[src/rtl/i2c_req_arbiter.sv]
// Purpose : round-robin share of one single-byte I2C master engine among NUM_REQ requesters, with a watchdog.
// Latency : accept at T, eng_start at T+1, rsp_valid one cycle after eng_done (or after watchdog expiry).
// Backpress: one transaction in flight; requests wait (valid held) while busy or while eng_busy is high.
//
// Ports:
//   clk, rst_n                 clock, asynchronous active-low reset
//   req_valid/rw/addr/wdata    per-requester command (addr packed 7b, wdata packed 8b per requester)
//   req_ready                  one-hot accept pulse, combinational in the accept cycle
//   rsp_valid                  one-hot completion pulse to the granted requester
//   rsp_rdata/nack/timeout     shared result, held until the next completion
//   grant_id, busy             current owner of the engine, arbiter occupied
//   eng_start/rw/addr/wdata    launch pulse and registered command to the engine
//   eng_busy/done/rdata/nack   engine status and result
module i2c_req_arbiter #(
  parameter  int NUM_REQ     = 4,
  parameter  int TIMEOUT_CYC = 65535,
  localparam int GID_W       = $clog2(NUM_REQ)
) (
  input  logic                 clk,
  input  logic                 rst_n,
  input  logic [NUM_REQ-1:0]   req_valid,
  input  logic [NUM_REQ-1:0]   req_rw,
  input  logic [7*NUM_REQ-1:0] req_addr,
  input  logic [8*NUM_REQ-1:0] req_wdata,
  output logic [NUM_REQ-1:0]   req_ready,
  output logic [NUM_REQ-1:0]   rsp_valid,
  output logic [7:0]           rsp_rdata,
  output logic                 rsp_nack,
  output logic                 rsp_timeout,
  output logic [GID_W-1:0]     grant_id,
  output logic                 busy,
  output logic                 eng_start,
  output logic                 eng_rw,
  output logic [6:0]           eng_addr,
  output logic [7:0]           eng_wdata,
  input  logic                 eng_busy,
  input  logic                 eng_done,
  input  logic [7:0]           eng_rdata,
  input  logic                 eng_nack
);

  localparam int WD_W = $clog2(TIMEOUT_CYC + 1);
  localparam logic [WD_W-1:0] WD_LAST = WD_W'(TIMEOUT_CYC - 1);

  typedef enum logic [1:0] {S_IDLE, S_START, S_WAIT, S_RESP} state_t;

  state_t           state;
  logic [GID_W-1:0] last_grant;
  logic [WD_W-1:0]  wd_cnt;
  logic             run;        // low in the first cycle after reset so req_ready stays 0 during reset
  logic [GID_W-1:0] pick;
  logic             pick_vld;
  logic             grant_ok;

  // Round-robin search starting just after the last granted requester.
  always_comb begin
    int               cand;
    logic [GID_W-1:0] cidx;
    pick     = '0;
    pick_vld = 1'b0;
    cand     = 0;
    cidx     = '0;
    for (int k = 1; k <= NUM_REQ; k++) begin
      cand = int'(last_grant) + k;
      if (cand >= NUM_REQ) cand = cand - NUM_REQ;
      cidx = GID_W'(cand);
      if (!pick_vld && req_valid[cidx]) begin
        pick_vld = 1'b1;
        pick     = cidx;
      end
    end
  end

  assign grant_ok  = run && (state == S_IDLE) && pick_vld && !eng_busy;
  assign req_ready = grant_ok ? (NUM_REQ'(1) << pick) : '0;
  assign busy      = (state != S_IDLE) || grant_ok;

  always_ff @(posedge clk or negedge rst_n) begin
    if (!rst_n) begin
      state       <= S_IDLE;
      last_grant  <= GID_W'(NUM_REQ - 1);
      grant_id    <= '0;
      wd_cnt      <= '0;
      run         <= 1'b0;
      eng_start   <= 1'b0;
      eng_rw      <= 1'b0;
      eng_addr    <= '0;
      eng_wdata   <= '0;
      rsp_valid   <= '0;
      rsp_rdata   <= '0;
      rsp_nack    <= 1'b0;
      rsp_timeout <= 1'b0;
    end else begin
      run       <= 1'b1;
      eng_start <= 1'b0;
      rsp_valid <= '0;
      case (state)
        S_IDLE: begin
          if (grant_ok) begin
            eng_rw    <= req_rw[pick];
            eng_addr  <= req_addr[7*int'(pick) +: 7];
            eng_wdata <= req_wdata[8*int'(pick) +: 8];
            grant_id  <= pick;
            eng_start <= 1'b1;
            state     <= S_START;
          end
        end
        S_START: begin
          wd_cnt <= '0;
          state  <= S_WAIT;
        end
        S_WAIT: begin
          if (wd_cnt != '1) wd_cnt <= wd_cnt + 1'b1;
          // A done arriving on the expiry cycle still counts as a completion.
          if (eng_done) begin
            rsp_rdata   <= eng_rdata;
            rsp_nack    <= eng_nack;
            rsp_timeout <= 1'b0;
            rsp_valid   <= NUM_REQ'(1) << grant_id;
            state       <= S_RESP;
          end else if (wd_cnt == WD_LAST) begin
            rsp_rdata   <= 8'h00;
            rsp_nack    <= 1'b0;
            rsp_timeout <= 1'b1;
            rsp_valid   <= NUM_REQ'(1) << grant_id;
            state       <= S_RESP;
          end
        end
        S_RESP: begin
          last_grant <= grant_id;
          state      <= S_IDLE;
        end
        default: state <= S_IDLE;
      endcase
    end
  end

endmodule
[config.mk]
export PLATFORM = asap7
export DESIGN_NAME = i2c_req_arbiter
export DESIGN_NICKNAME = d
export VERILOG_FILES = /design/src/rtl/i2c_req_arbiter.sv
export SDC_FILE = /design/constraint.sdc
export NUM_CORES = 1
export LEC_CHECK = 0
export BUFFER_PORTS_ARGS = -buffer_cell BUFx2_ASAP7_75t_R
export CAP_MARGIN = 20
export CORE_UTILIZATION = 58
export CORNER = TC
export DETAILED_ROUTE_END_ITERATION = 7
export PLACE_DENSITY_LB_ADDON = 0.2
export SLEW_MARGIN = 20
export SYNTH_ARGS = -nofsm -noshare
export SYNTH_HDL_FRONTEND = slang
export SYNTH_SLANG_ARGS = --single-unit
[constraint.sdc]
# times in ps, capacitances in fF
create_clock -name clk -period 680 [get_ports clk]
set_clock_uncertainty 20 [all_clocks]
set_input_delay 68 -clock clk [delete_from_list [all_inputs] [get_ports clk]]
set_output_delay 68 -clock clk [all_outputs]
set_load 1 [all_outputs]
[asap7_excerpts/config.mk]
# From asap7/config.mk (excerpt)
# A value set with ?= is a default, which the design's own settings replace.
export DONT_USE_CELLS          = *x1p*_ASAP7* *xp*_ASAP7*
export DONT_USE_CELLS          += SDF* ICG*
export IO_PLACER_H             ?= M4
export IO_PLACER_V             ?= M5
export PLACE_DENSITY ?= 0.60
export MIN_ROUTING_LAYER       ?= M2
export MIN_CLK_ROUTING_LAYER   ?= M4
export MAX_ROUTING_LAYER       ?= M7
[asap7_excerpts/tech.lef]
# From asap7/lef/asap7_tech_1x_201209.lef (excerpt)
LAYER M1
  TYPE ROUTING ;
  DIRECTION VERTICAL ;
  PITCH 0.036 ;
  WIDTH 0.018 ;
END M1
LAYER M2
  TYPE ROUTING ;
  DIRECTION HORIZONTAL ;
  WIDTH 0.018 ;
  PITCH 0.045 0.036 ;
END M2
LAYER M3
  TYPE ROUTING ;
  DIRECTION VERTICAL ;
  PITCH 0.036 ;
  WIDTH 0.018 ;
END M3
LAYER M4
  TYPE ROUTING ;
  DIRECTION HORIZONTAL ;
  PITCH 0.048 ;
  WIDTH 0.024 ;
END M4
LAYER M5
  TYPE ROUTING ;
  DIRECTION VERTICAL ;
  PITCH 0.048 ;
  WIDTH 0.024 ;
END M5
LAYER M6
  TYPE ROUTING ;
  DIRECTION HORIZONTAL ;
  PITCH 0.064 ;
  WIDTH 0.032 ;
END M6
LAYER M7
  TYPE ROUTING ;
  DIRECTION VERTICAL ;
  PITCH 0.064 ;
  WIDTH 0.032 ;
  TYPE ROUTING ;
  DIRECTION VERTICAL ;
END M7
# From asap7/lef/asap7sc7p5t_28_R_1x_220121a.lef (excerpt)
SITE asap7sc7p5t
  CLASS CORE ;
  SIZE 0.054 BY 0.270 ;
END asap7sc7p5t
[asap7_excerpts/setRC.tcl]
# From asap7/setRC.tcl (excerpt)
# Resistance in kohm and capacitance in fF, per um of wire. Final timing uses extracted values instead.
set_layer_rc -layer M2 -resistance 4.62311E-02 -capacitance 1.84542E-01
set_layer_rc -layer M3 -resistance 3.63251E-02 -capacitance 1.53955E-01
set_layer_rc -layer M4 -resistance 2.03083E-02 -capacitance 1.89434E-01
set_layer_rc -layer M5 -resistance 1.93005E-02 -capacitance 1.71593E-01
set_layer_rc -layer M6 -resistance 1.18619E-02 -capacitance 1.76146E-01
set_layer_rc -layer M7 -resistance 1.25311E-02 -capacitance 1.47030E-01
set_wire_rc -signal -resistance 3.23151E-02 -capacitance 1.73323E-01
set_wire_rc -clock -resistance 5.13971E-02 -capacitance 1.44549E-01
[asap7_excerpts/cells.lib]
/* Excerpt of the cell library that the flow read, with its values unchanged. It holds, for a
   selection of cell families, the type with the most instances after synthesis. It also covers part
   of the worst setup path after layout. Delay tables are given for some arcs of that path, cut to
   the rows and columns near its slews and loads. All files have the units and conditions of the
   first. Everything else is left out. */
/* asap7/lib/NLDM/asap7sc7p5t_AO_RVT_TT_nldm_211120.lib.gz */
library (asap7sc7p5t_AO_RVT_TT_nldm_211120) {
  delay_model : table_lookup;
  capacitive_load_unit (1,ff);
  leakage_power_unit : "1pW";
  time_unit : "1ps";
  voltage_unit : "1V";
  nom_temperature : 25;
  nom_voltage : 0.7;
  operating_conditions (PVT_0P7V_25C) {
    process : 1;
    temperature : 25;
    voltage : 0.7;
  }
  lu_table_template (delay_template_7x7_x1) {
    variable_1 : input_net_transition;
    variable_2 : total_output_net_capacitance;
  }
  cell (AO21x1_ASAP7_75t_R) {
    area : 0.08748;
    pin (Y) {
      direction : output;
      function : "(A1 * A2) + (B)";
      timing () {
        related_pin : "A1";
        timing_sense : positive_unate;
        timing_type : combinational;
        cell_rise (delay_template_7x7_x1) {
          index_1 ("40, 80");
          index_2 ("11.52, 23.04");
          values ( \
            "67.0603, 112.454", \
            "71.9463, 117.421" \
          );
        }
      }
    }
    pin (A1) {
      direction : input;
      capacitance : 0.556025;
      rise_capacitance : 0.556025;
      fall_capacitance : 0.547479;
    }
    pin (A2) {
      direction : input;
      capacitance : 0.57002;
      rise_capacitance : 0.57002;
      fall_capacitance : 0.56961;
    }
    pin (B) {
      direction : input;
      capacitance : 0.570737;
      rise_capacitance : 0.56451;
      fall_capacitance : 0.570737;
    }
  }
}
/* asap7/lib/NLDM/asap7sc7p5t_INVBUF_RVT_TT_nldm_220122.lib.gz */
library (asap7sc7p5t_INVBUF_RVT_TT_nldm_211120) {
  lu_table_template (delay_template_7x7_x1) {
    variable_1 : input_net_transition;
    variable_2 : total_output_net_capacitance;
  }
  cell (BUFx2_ASAP7_75t_R) {
    area : 0.0729;
    leakage_power () {
      value : 136.426;
    }
    pin (Y) {
      direction : output;
      function : "A";
      timing () {
        related_pin : "A";
        timing_sense : positive_unate;
        timing_type : combinational;
        cell_fall (delay_template_7x7_x1) {
          index_1 ("5, 10, 20");
          index_2 ("1.44, 2.88, 5.76");
          values ( \
            "18.469, 21.5177, 26.7805", \
            "20.1543, 23.2247, 28.4881", \
            "23.8343, 26.8191, 32.0155" \
          );
        }
      }
    }
    pin (A) {
      direction : input;
      capacitance : 0.534279;
      rise_capacitance : 0.534279;
      fall_capacitance : 0.53423;
    }
  }
  cell (INVx1_ASAP7_75t_R) {
    area : 0.04374;
    leakage_power () {
      value : 51.1588;
    }
    pin (Y) {
      direction : output;
      function : "!A";
      timing () {
        related_pin : "A";
        timing_sense : negative_unate;
        timing_type : combinational;
        cell_rise (delay_template_7x7_x1) {
          index_1 ("80, 160");
          index_2 ("2.88, 5.76");
          values ( \
            "38.7407, 54.3196", \
            "53.061, 74.7708" \
          );
        }
      }
    }
    pin (A) {
      direction : input;
      capacitance : 0.619928;
      rise_capacitance : 0.619928;
      fall_capacitance : 0.619647;
    }
  }
}
/* asap7/lib/NLDM/asap7sc7p5t_OA_RVT_TT_nldm_211120.lib.gz */
library (asap7sc7p5t_OA_RVT_TT_nldm_211120) {
  cell (OA211x2_ASAP7_75t_R) {
    area : 0.11664;
    leakage_power () {
      value : 158.446;
    }
    pin (Y) {
      direction : output;
      function : "(A1 * B * C) + (A2 * B * C)";
    }
    pin (A1) {
      direction : input;
      capacitance : 0.488092;
      rise_capacitance : 0.483123;
      fall_capacitance : 0.488092;
    }
    pin (A2) {
      direction : input;
      capacitance : 0.516908;
      rise_capacitance : 0.516651;
      fall_capacitance : 0.516908;
    }
    pin (B) {
      direction : input;
      capacitance : 0.393812;
      rise_capacitance : 0.393812;
      fall_capacitance : 0.387549;
    }
    pin (C) {
      direction : input;
      capacitance : 0.404454;
      rise_capacitance : 0.404454;
      fall_capacitance : 0.395856;
    }
  }
}
/* asap7/lib/NLDM/asap7sc7p5t_SEQ_RVT_TT_nldm_220123.lib */
library (asap7sc7p5t_SEQ_RVT_TT_nldm_220123) {
  lu_table_template (delay_template_7x7) {
    variable_1 : input_net_transition;
    variable_2 : total_output_net_capacitance;
  }
  cell (DFFASRHQNx1_ASAP7_75t_R) {
    area : 0.37908;
    leakage_power () {
      value : 288.555;
    }
    pin (QN) {
      direction : output;
      function : "IQN";
      timing () {
        related_pin : "CLK";
        timing_sense : non_unate;
        timing_type : rising_edge;
        cell_fall (delay_template_7x7) {
          index_1 ("20, 40, 80");
          index_2 ("5.76, 11.52, 23.04, 46.08");
          values ( \
            "85.7377, 107.359, 146.133, 221.215", \
            "91.4094, 113.046, 151.79, 226.828", \
            "99.6339, 121.274, 160.028, 235.072" \
          );
        }
      }
    }
    pin (CLK) {
      direction : input;
      capacitance : 0.462899;
      rise_capacitance : 0.462899;
      fall_capacitance : 0.461096;
    }
    pin (D) {
      direction : input;
      capacitance : 0.561679;
      rise_capacitance : 0.561679;
      fall_capacitance : 0.558755;
    }
    pin (RESETN) {
      direction : input;
      capacitance : 0.73979;
      rise_capacitance : 0.73979;
      fall_capacitance : 0.737324;
    }
    pin (SETN) {
      direction : input;
      capacitance : 1.07945;
      rise_capacitance : 1.07724;
      fall_capacitance : 1.07945;
    }
    ff (IQN,IQNN) {
      clear : "!SETN";
      clocked_on : "CLK";
      next_state : "!D";
      preset : "!RESETN";
    }
  }
}
/* asap7/lib/NLDM/asap7sc7p5t_SIMPLE_RVT_TT_nldm_211120.lib.gz */
library (asap7sc7p5t_SIMPLE_RVT_TT_nldm_211120) {
  lu_table_template (delay_template_7x7_x1) {
    variable_1 : input_net_transition;
    variable_2 : total_output_net_capacitance;
  }
  cell (AND2x2_ASAP7_75t_R) {
    area : 0.08748;
    leakage_power () {
      value : 149.786;
    }
    pin (Y) {
      direction : output;
      function : "(A * B)";
    }
    pin (A) {
      direction : input;
      capacitance : 0.483326;
      rise_capacitance : 0.483326;
      fall_capacitance : 0.470103;
    }
    pin (B) {
      direction : input;
      capacitance : 0.526322;
      rise_capacitance : 0.526025;
      fall_capacitance : 0.526322;
    }
  }
  cell (AND3x1_ASAP7_75t_R) {
    area : 0.08748;
    pin (Y) {
      direction : output;
      function : "(A * B * C)";
      timing () {
        related_pin : "B";
        timing_sense : positive_unate;
        timing_type : combinational;
        cell_fall (delay_template_7x7_x1) {
          index_1 ("80, 160");
          index_2 ("0.72, 1.44");
          values ( \
            "31.8246, 34.7575", \
            "41.0039, 44.2734" \
          );
        }
      }
    }
    pin (A) {
      direction : input;
      capacitance : 0.589755;
      rise_capacitance : 0.589102;
      fall_capacitance : 0.589755;
    }
    pin (B) {
      direction : input;
      capacitance : 0.553015;
      rise_capacitance : 0.553015;
      fall_capacitance : 0.541101;
    }
    pin (C) {
      direction : input;
      capacitance : 0.55229;
      rise_capacitance : 0.55229;
      fall_capacitance : 0.539277;
    }
  }
}
**Cells and area after synthesis, for the excerpt's cell types**

Instances and area:

| cell type | number | area of all instances (µm²) |
|---|---|---|
| INVx1 | 66 | 2.887 |
| DFFASRHQNx1 | 54 | 20.470 |
| AND2x2 | 40 | 3.499 |
| BUFx2 | 27 | 1.968 |
| AND3x1 | 21 | 1.837 |
| OA211x2 | 18 | 2.100 |
| AO21x1 | 17 | 1.487 |
| types not in the excerpt (29) | 170 | 21.535 |
| all cells | 413 | 55.783 |

**Slew, load and delay along the final worst setup path**

Loads are pin plus wire capacitance. Wire resistance can move a delay away from a plain table lookup.

- Path type: register to output
- Launch clock arrival: 60.0 ps

Arc by arc:

| cell type | timing arc | edge in and out | wire delay to the input (ps) | slew at the input (ps) | fanout | load (fF) | cell delay (ps) | output arrival (ps) |
|---|---|---|---|---|---|---|---|---|
| DFFASRHQNx1 | CLK->QN | rise->fall | 0.0 | 50.8 | 15 | 16.52 | 130.1 | 190.2 |
| INVx1 | A->Y | fall->rise | 2.2 | 133.3 | 4 | 3.18 | 50.2 | 242.7 |
| AO21x1 | A1->Y | rise->rise | 0.2 | 59.9 | 22 | 17.96 | 92.8 | 335.6 |
| AOI221x1 | B1->Y | rise->fall | 2.0 | 170.6 | 13 | 9.42 | 115.3 | 452.9 |
| AND3x1 | B->Y | fall->fall | 0.5 | 159.4 | 1 | 0.87 | 41.6 | 495.0 |
| BUFx2 | A->Y | fall->fall | 0.1 | 12.9 | 1 | 1.15 | 20.6 | 515.7 |

- Arrival time: 515.9 ps
- Required time: 592.0 ps
- Setup slack: 76.1 ps

==> qor.csv <==
metric,value,unit
status,finished clean,
clk slew on worst S/H paths,51,ps
Hold WC Path Type,in -> reg,
share of layout cells above drive strength 1,40.3,%
Fin. Hold Viols,0,
FMAX,1.66,GHz
area of the core,95.0,sq um
Netlist cell types,36,
DRT iter0 DRCs,142,
Nets,648,
Arrival @ worst endpoint,516,ps
Tot Pwr,0.000407,W
"Primary FF master, synth",DFFASRHQNx1,
Layout Utilization,71.4,%
I/O Pins,119,
MaxCap Viol Count,0,
PortBufs,118,
post-route ant nets,0,
Critical Path RT,592,ps
CTS sink cnt,54,
# DRC,0,
HPWL Detailed,888,microns
vias in the first global route,4384,
Die ar.,139,sq um
final max-slew violation count,0,
GRT Total Usage,10.3,%
setup tns final,0,ps
YS warnings,1,
Die X,11.8,microns
Vias,4567,
drt first pass iters,4,
RSZ-0062 raised after global routing,false,
"most common cell after layout, fill and taps aside",BUFx2,
grt ovf,0,
async set or reset register ratio after synthesis,100,%
Num CTS Buffers,5,
PD cells,6000,nW/um^2
WL M2,391,microns
FILL cells,556,
Yosys top cell by area,DFFASRHQNx1,
routed len/inst,1.84,microns
CTS max path bufs,2,
register area,20.5,sq um
syn_area_per_cell,0.135,sq um
Die Y-Extent,11.8,microns
Yosys reg bits,54,
final RePlAce weighted congestion,0.543,
"Clk Latency, worst-skew pair",60,ps
CTS root buffer,BUFx2,
Critical Path Fanout Max,22,
routed wire length,1180,microns
Syn Inst Count,413,
crit path kind,reg -> out,
routed wl M3,595,microns
Slew HR,35.6,%
Syn Std Cell Area,55.8,sq um
largest net degree at the start of global routing,63,
antenna cells,0,
Final setup viols,0,
LEAKAGE,45.8,nW
Least-Margin Pin Slew,206,ps
Yosys top cell area share,36.7,%
CTS H-tree depth,2,
M4 routed WL,117,microns
Initial Utilization,58.7,%
CP Launch Type,flop,
most frequent cells in the layout,"132 x BUFx2, 66 x INVx1, 55 x TIEHIx1, 54 x DFFASRHQNx1, 40 x AND2x2",
first-pass GRT wire length,1910,microns
Critical Path End Type,output port,
row count,36,
CTS tree,built,
clock period minus worst slack,604,ps
top post-synthesis cells by area,"DFFASRHQNx1 37%, AND2x2 6.3%, INVx1 5.2%",
post-synthesis sequential area ratio,36.7,%
area of the multi-input gates,29.4,sq um
Peak VDD IR,2.43,mV
final worst-path cycle share,88.8,%
drt via density,7.14,
area grow syn2layout,21.5,%
-- synthesized netlist by cell type (all sizes together), types with 5 or more instances --
master / number
AND4: 22
AOI21: 5
AOI221: 12
DFFASRHQN: 54
OR3: 5
BUF: 35
INV: 67
AO32: 17
AO21: 17
OR4: 18
AO221: 9
NAND2: 8
AO222: 10
AO31: 10
AND3: 21
OAI21: 5
NOR2: 16
OR2: 5
OA21: 5
AND2: 41
OA211: 18
-- worst paths after layout --
kind | end | depth (start not counted) | from | slack (ps)
worst max register to register | grant_id[0] | 5 | last_grant[1] | 175
worst min-delay path | rsp_rdata[6] | 2 | eng_rdata[6] | 4
max in group asynchronous | last_grant[1] | 3 | rst_n | 586
worst min register to register | wd_cnt[15] | 1 | wd_cnt[15] | 34
worst max-delay path | req_ready[2] | 5 | last_grant[1] | 76
min in group asynchronous | rsp_valid[2] | 3 | rst_n | 15
-- report_power, final --
part,switching (W),total [W],leakage (nW),internal [W]
clock,0.0000303,0.0000407,0.588,0.0000104
sequential,0.0000328,0.000153,8.66,0.000120
combinational,0.000112,0.000213,36.6,0.000101
-- timing repair --
| action | 4_1_cts | 5_1_grt |
|---|---|---|
| hold buffers | 0 | 8 |
| setup buffers | 0 | 0 |
| gates resized for setup | 0 | 0 |
| endpoints found under the hold margin | 0 | 11 |
-- registers in the layout (all words and copies together) (netlist names) --
register and flops:
wd_cnt 16, state 2, rsp_nack 1, rsp_timeout 1
last_grant 2, eng_rw 1, eng_addr 7, rsp_rdata 8
eng_start 1, eng_wdata 8, grant_id 2, rsp_valid 4
run 1
-- per-stage QoR --
stage | instances | setup slack, ps | hold WS, ps | area (sq um)
5_1_grt | 640 | 56.2 | 0.0562 | 67.8
4_1_cts | 630 | 81.1 | 1.41 | 66.6
3_5_place_dp | 622 | 157 | 37.4 | 66.0
2_1_floorplan | 467 | 331 | 21.3 | 58.1
3_3_place_gp | 622 | 166 | 36.9 | 66.0
6_report | 640 | 76.1 | 4.35 | 67.8
-- layer usage --
| layer | share of wire, % | global-route usage (%) | vias up |
|---|---|---|---|
| M7 | 0 | 0 | - |
| M6 | 0 | 0 | 0 |
| M5 | 6.3 | 4.13 | 0 |
| M4 | 9.9 | 3.26 | 75 |
| M3 | 51 | 21.4 | 326 |
| M2 | 33 | 21.7 | 2404 |
| M1 | - | - | 1762 |
-- cell families (layout without fill, tap and decap cells) --
logic type / after synthesis / count (layout) / share of synthesized area, %
AOI/OAI and AO/OA: 112 / 112 / 28.4
DFF: 54 / 54 / 36.7
and+or+nand+nor: 144 / 144 / 24.4
other: 1 / 55 / 0.0784
buffers and inverters: 102 / 203 / 10.5
-- worst max-delay path: stages, from the launching register on --
cell and delay (ps):
DFFASRHQNx1 130, INVx1 50, AO21x1 93, AOI221x1 115
AND3x1 42, BUFx2 21
-- cell type report --
cell class / count / area share [%]
Timing Repair Buffer: 128 / 14.5
Inverter: 67 / 4.37
Sequential cell: 54 / 30.2
Clock buffer: 6 / 0.645
Tap cell: 72 / 3.10
Multi-Input combinational cell: 256 / 43.4
Clock inverter: 2 / 0.237
Tie cell: 55 / 3.55
Power figures use the tool's default switching activity.
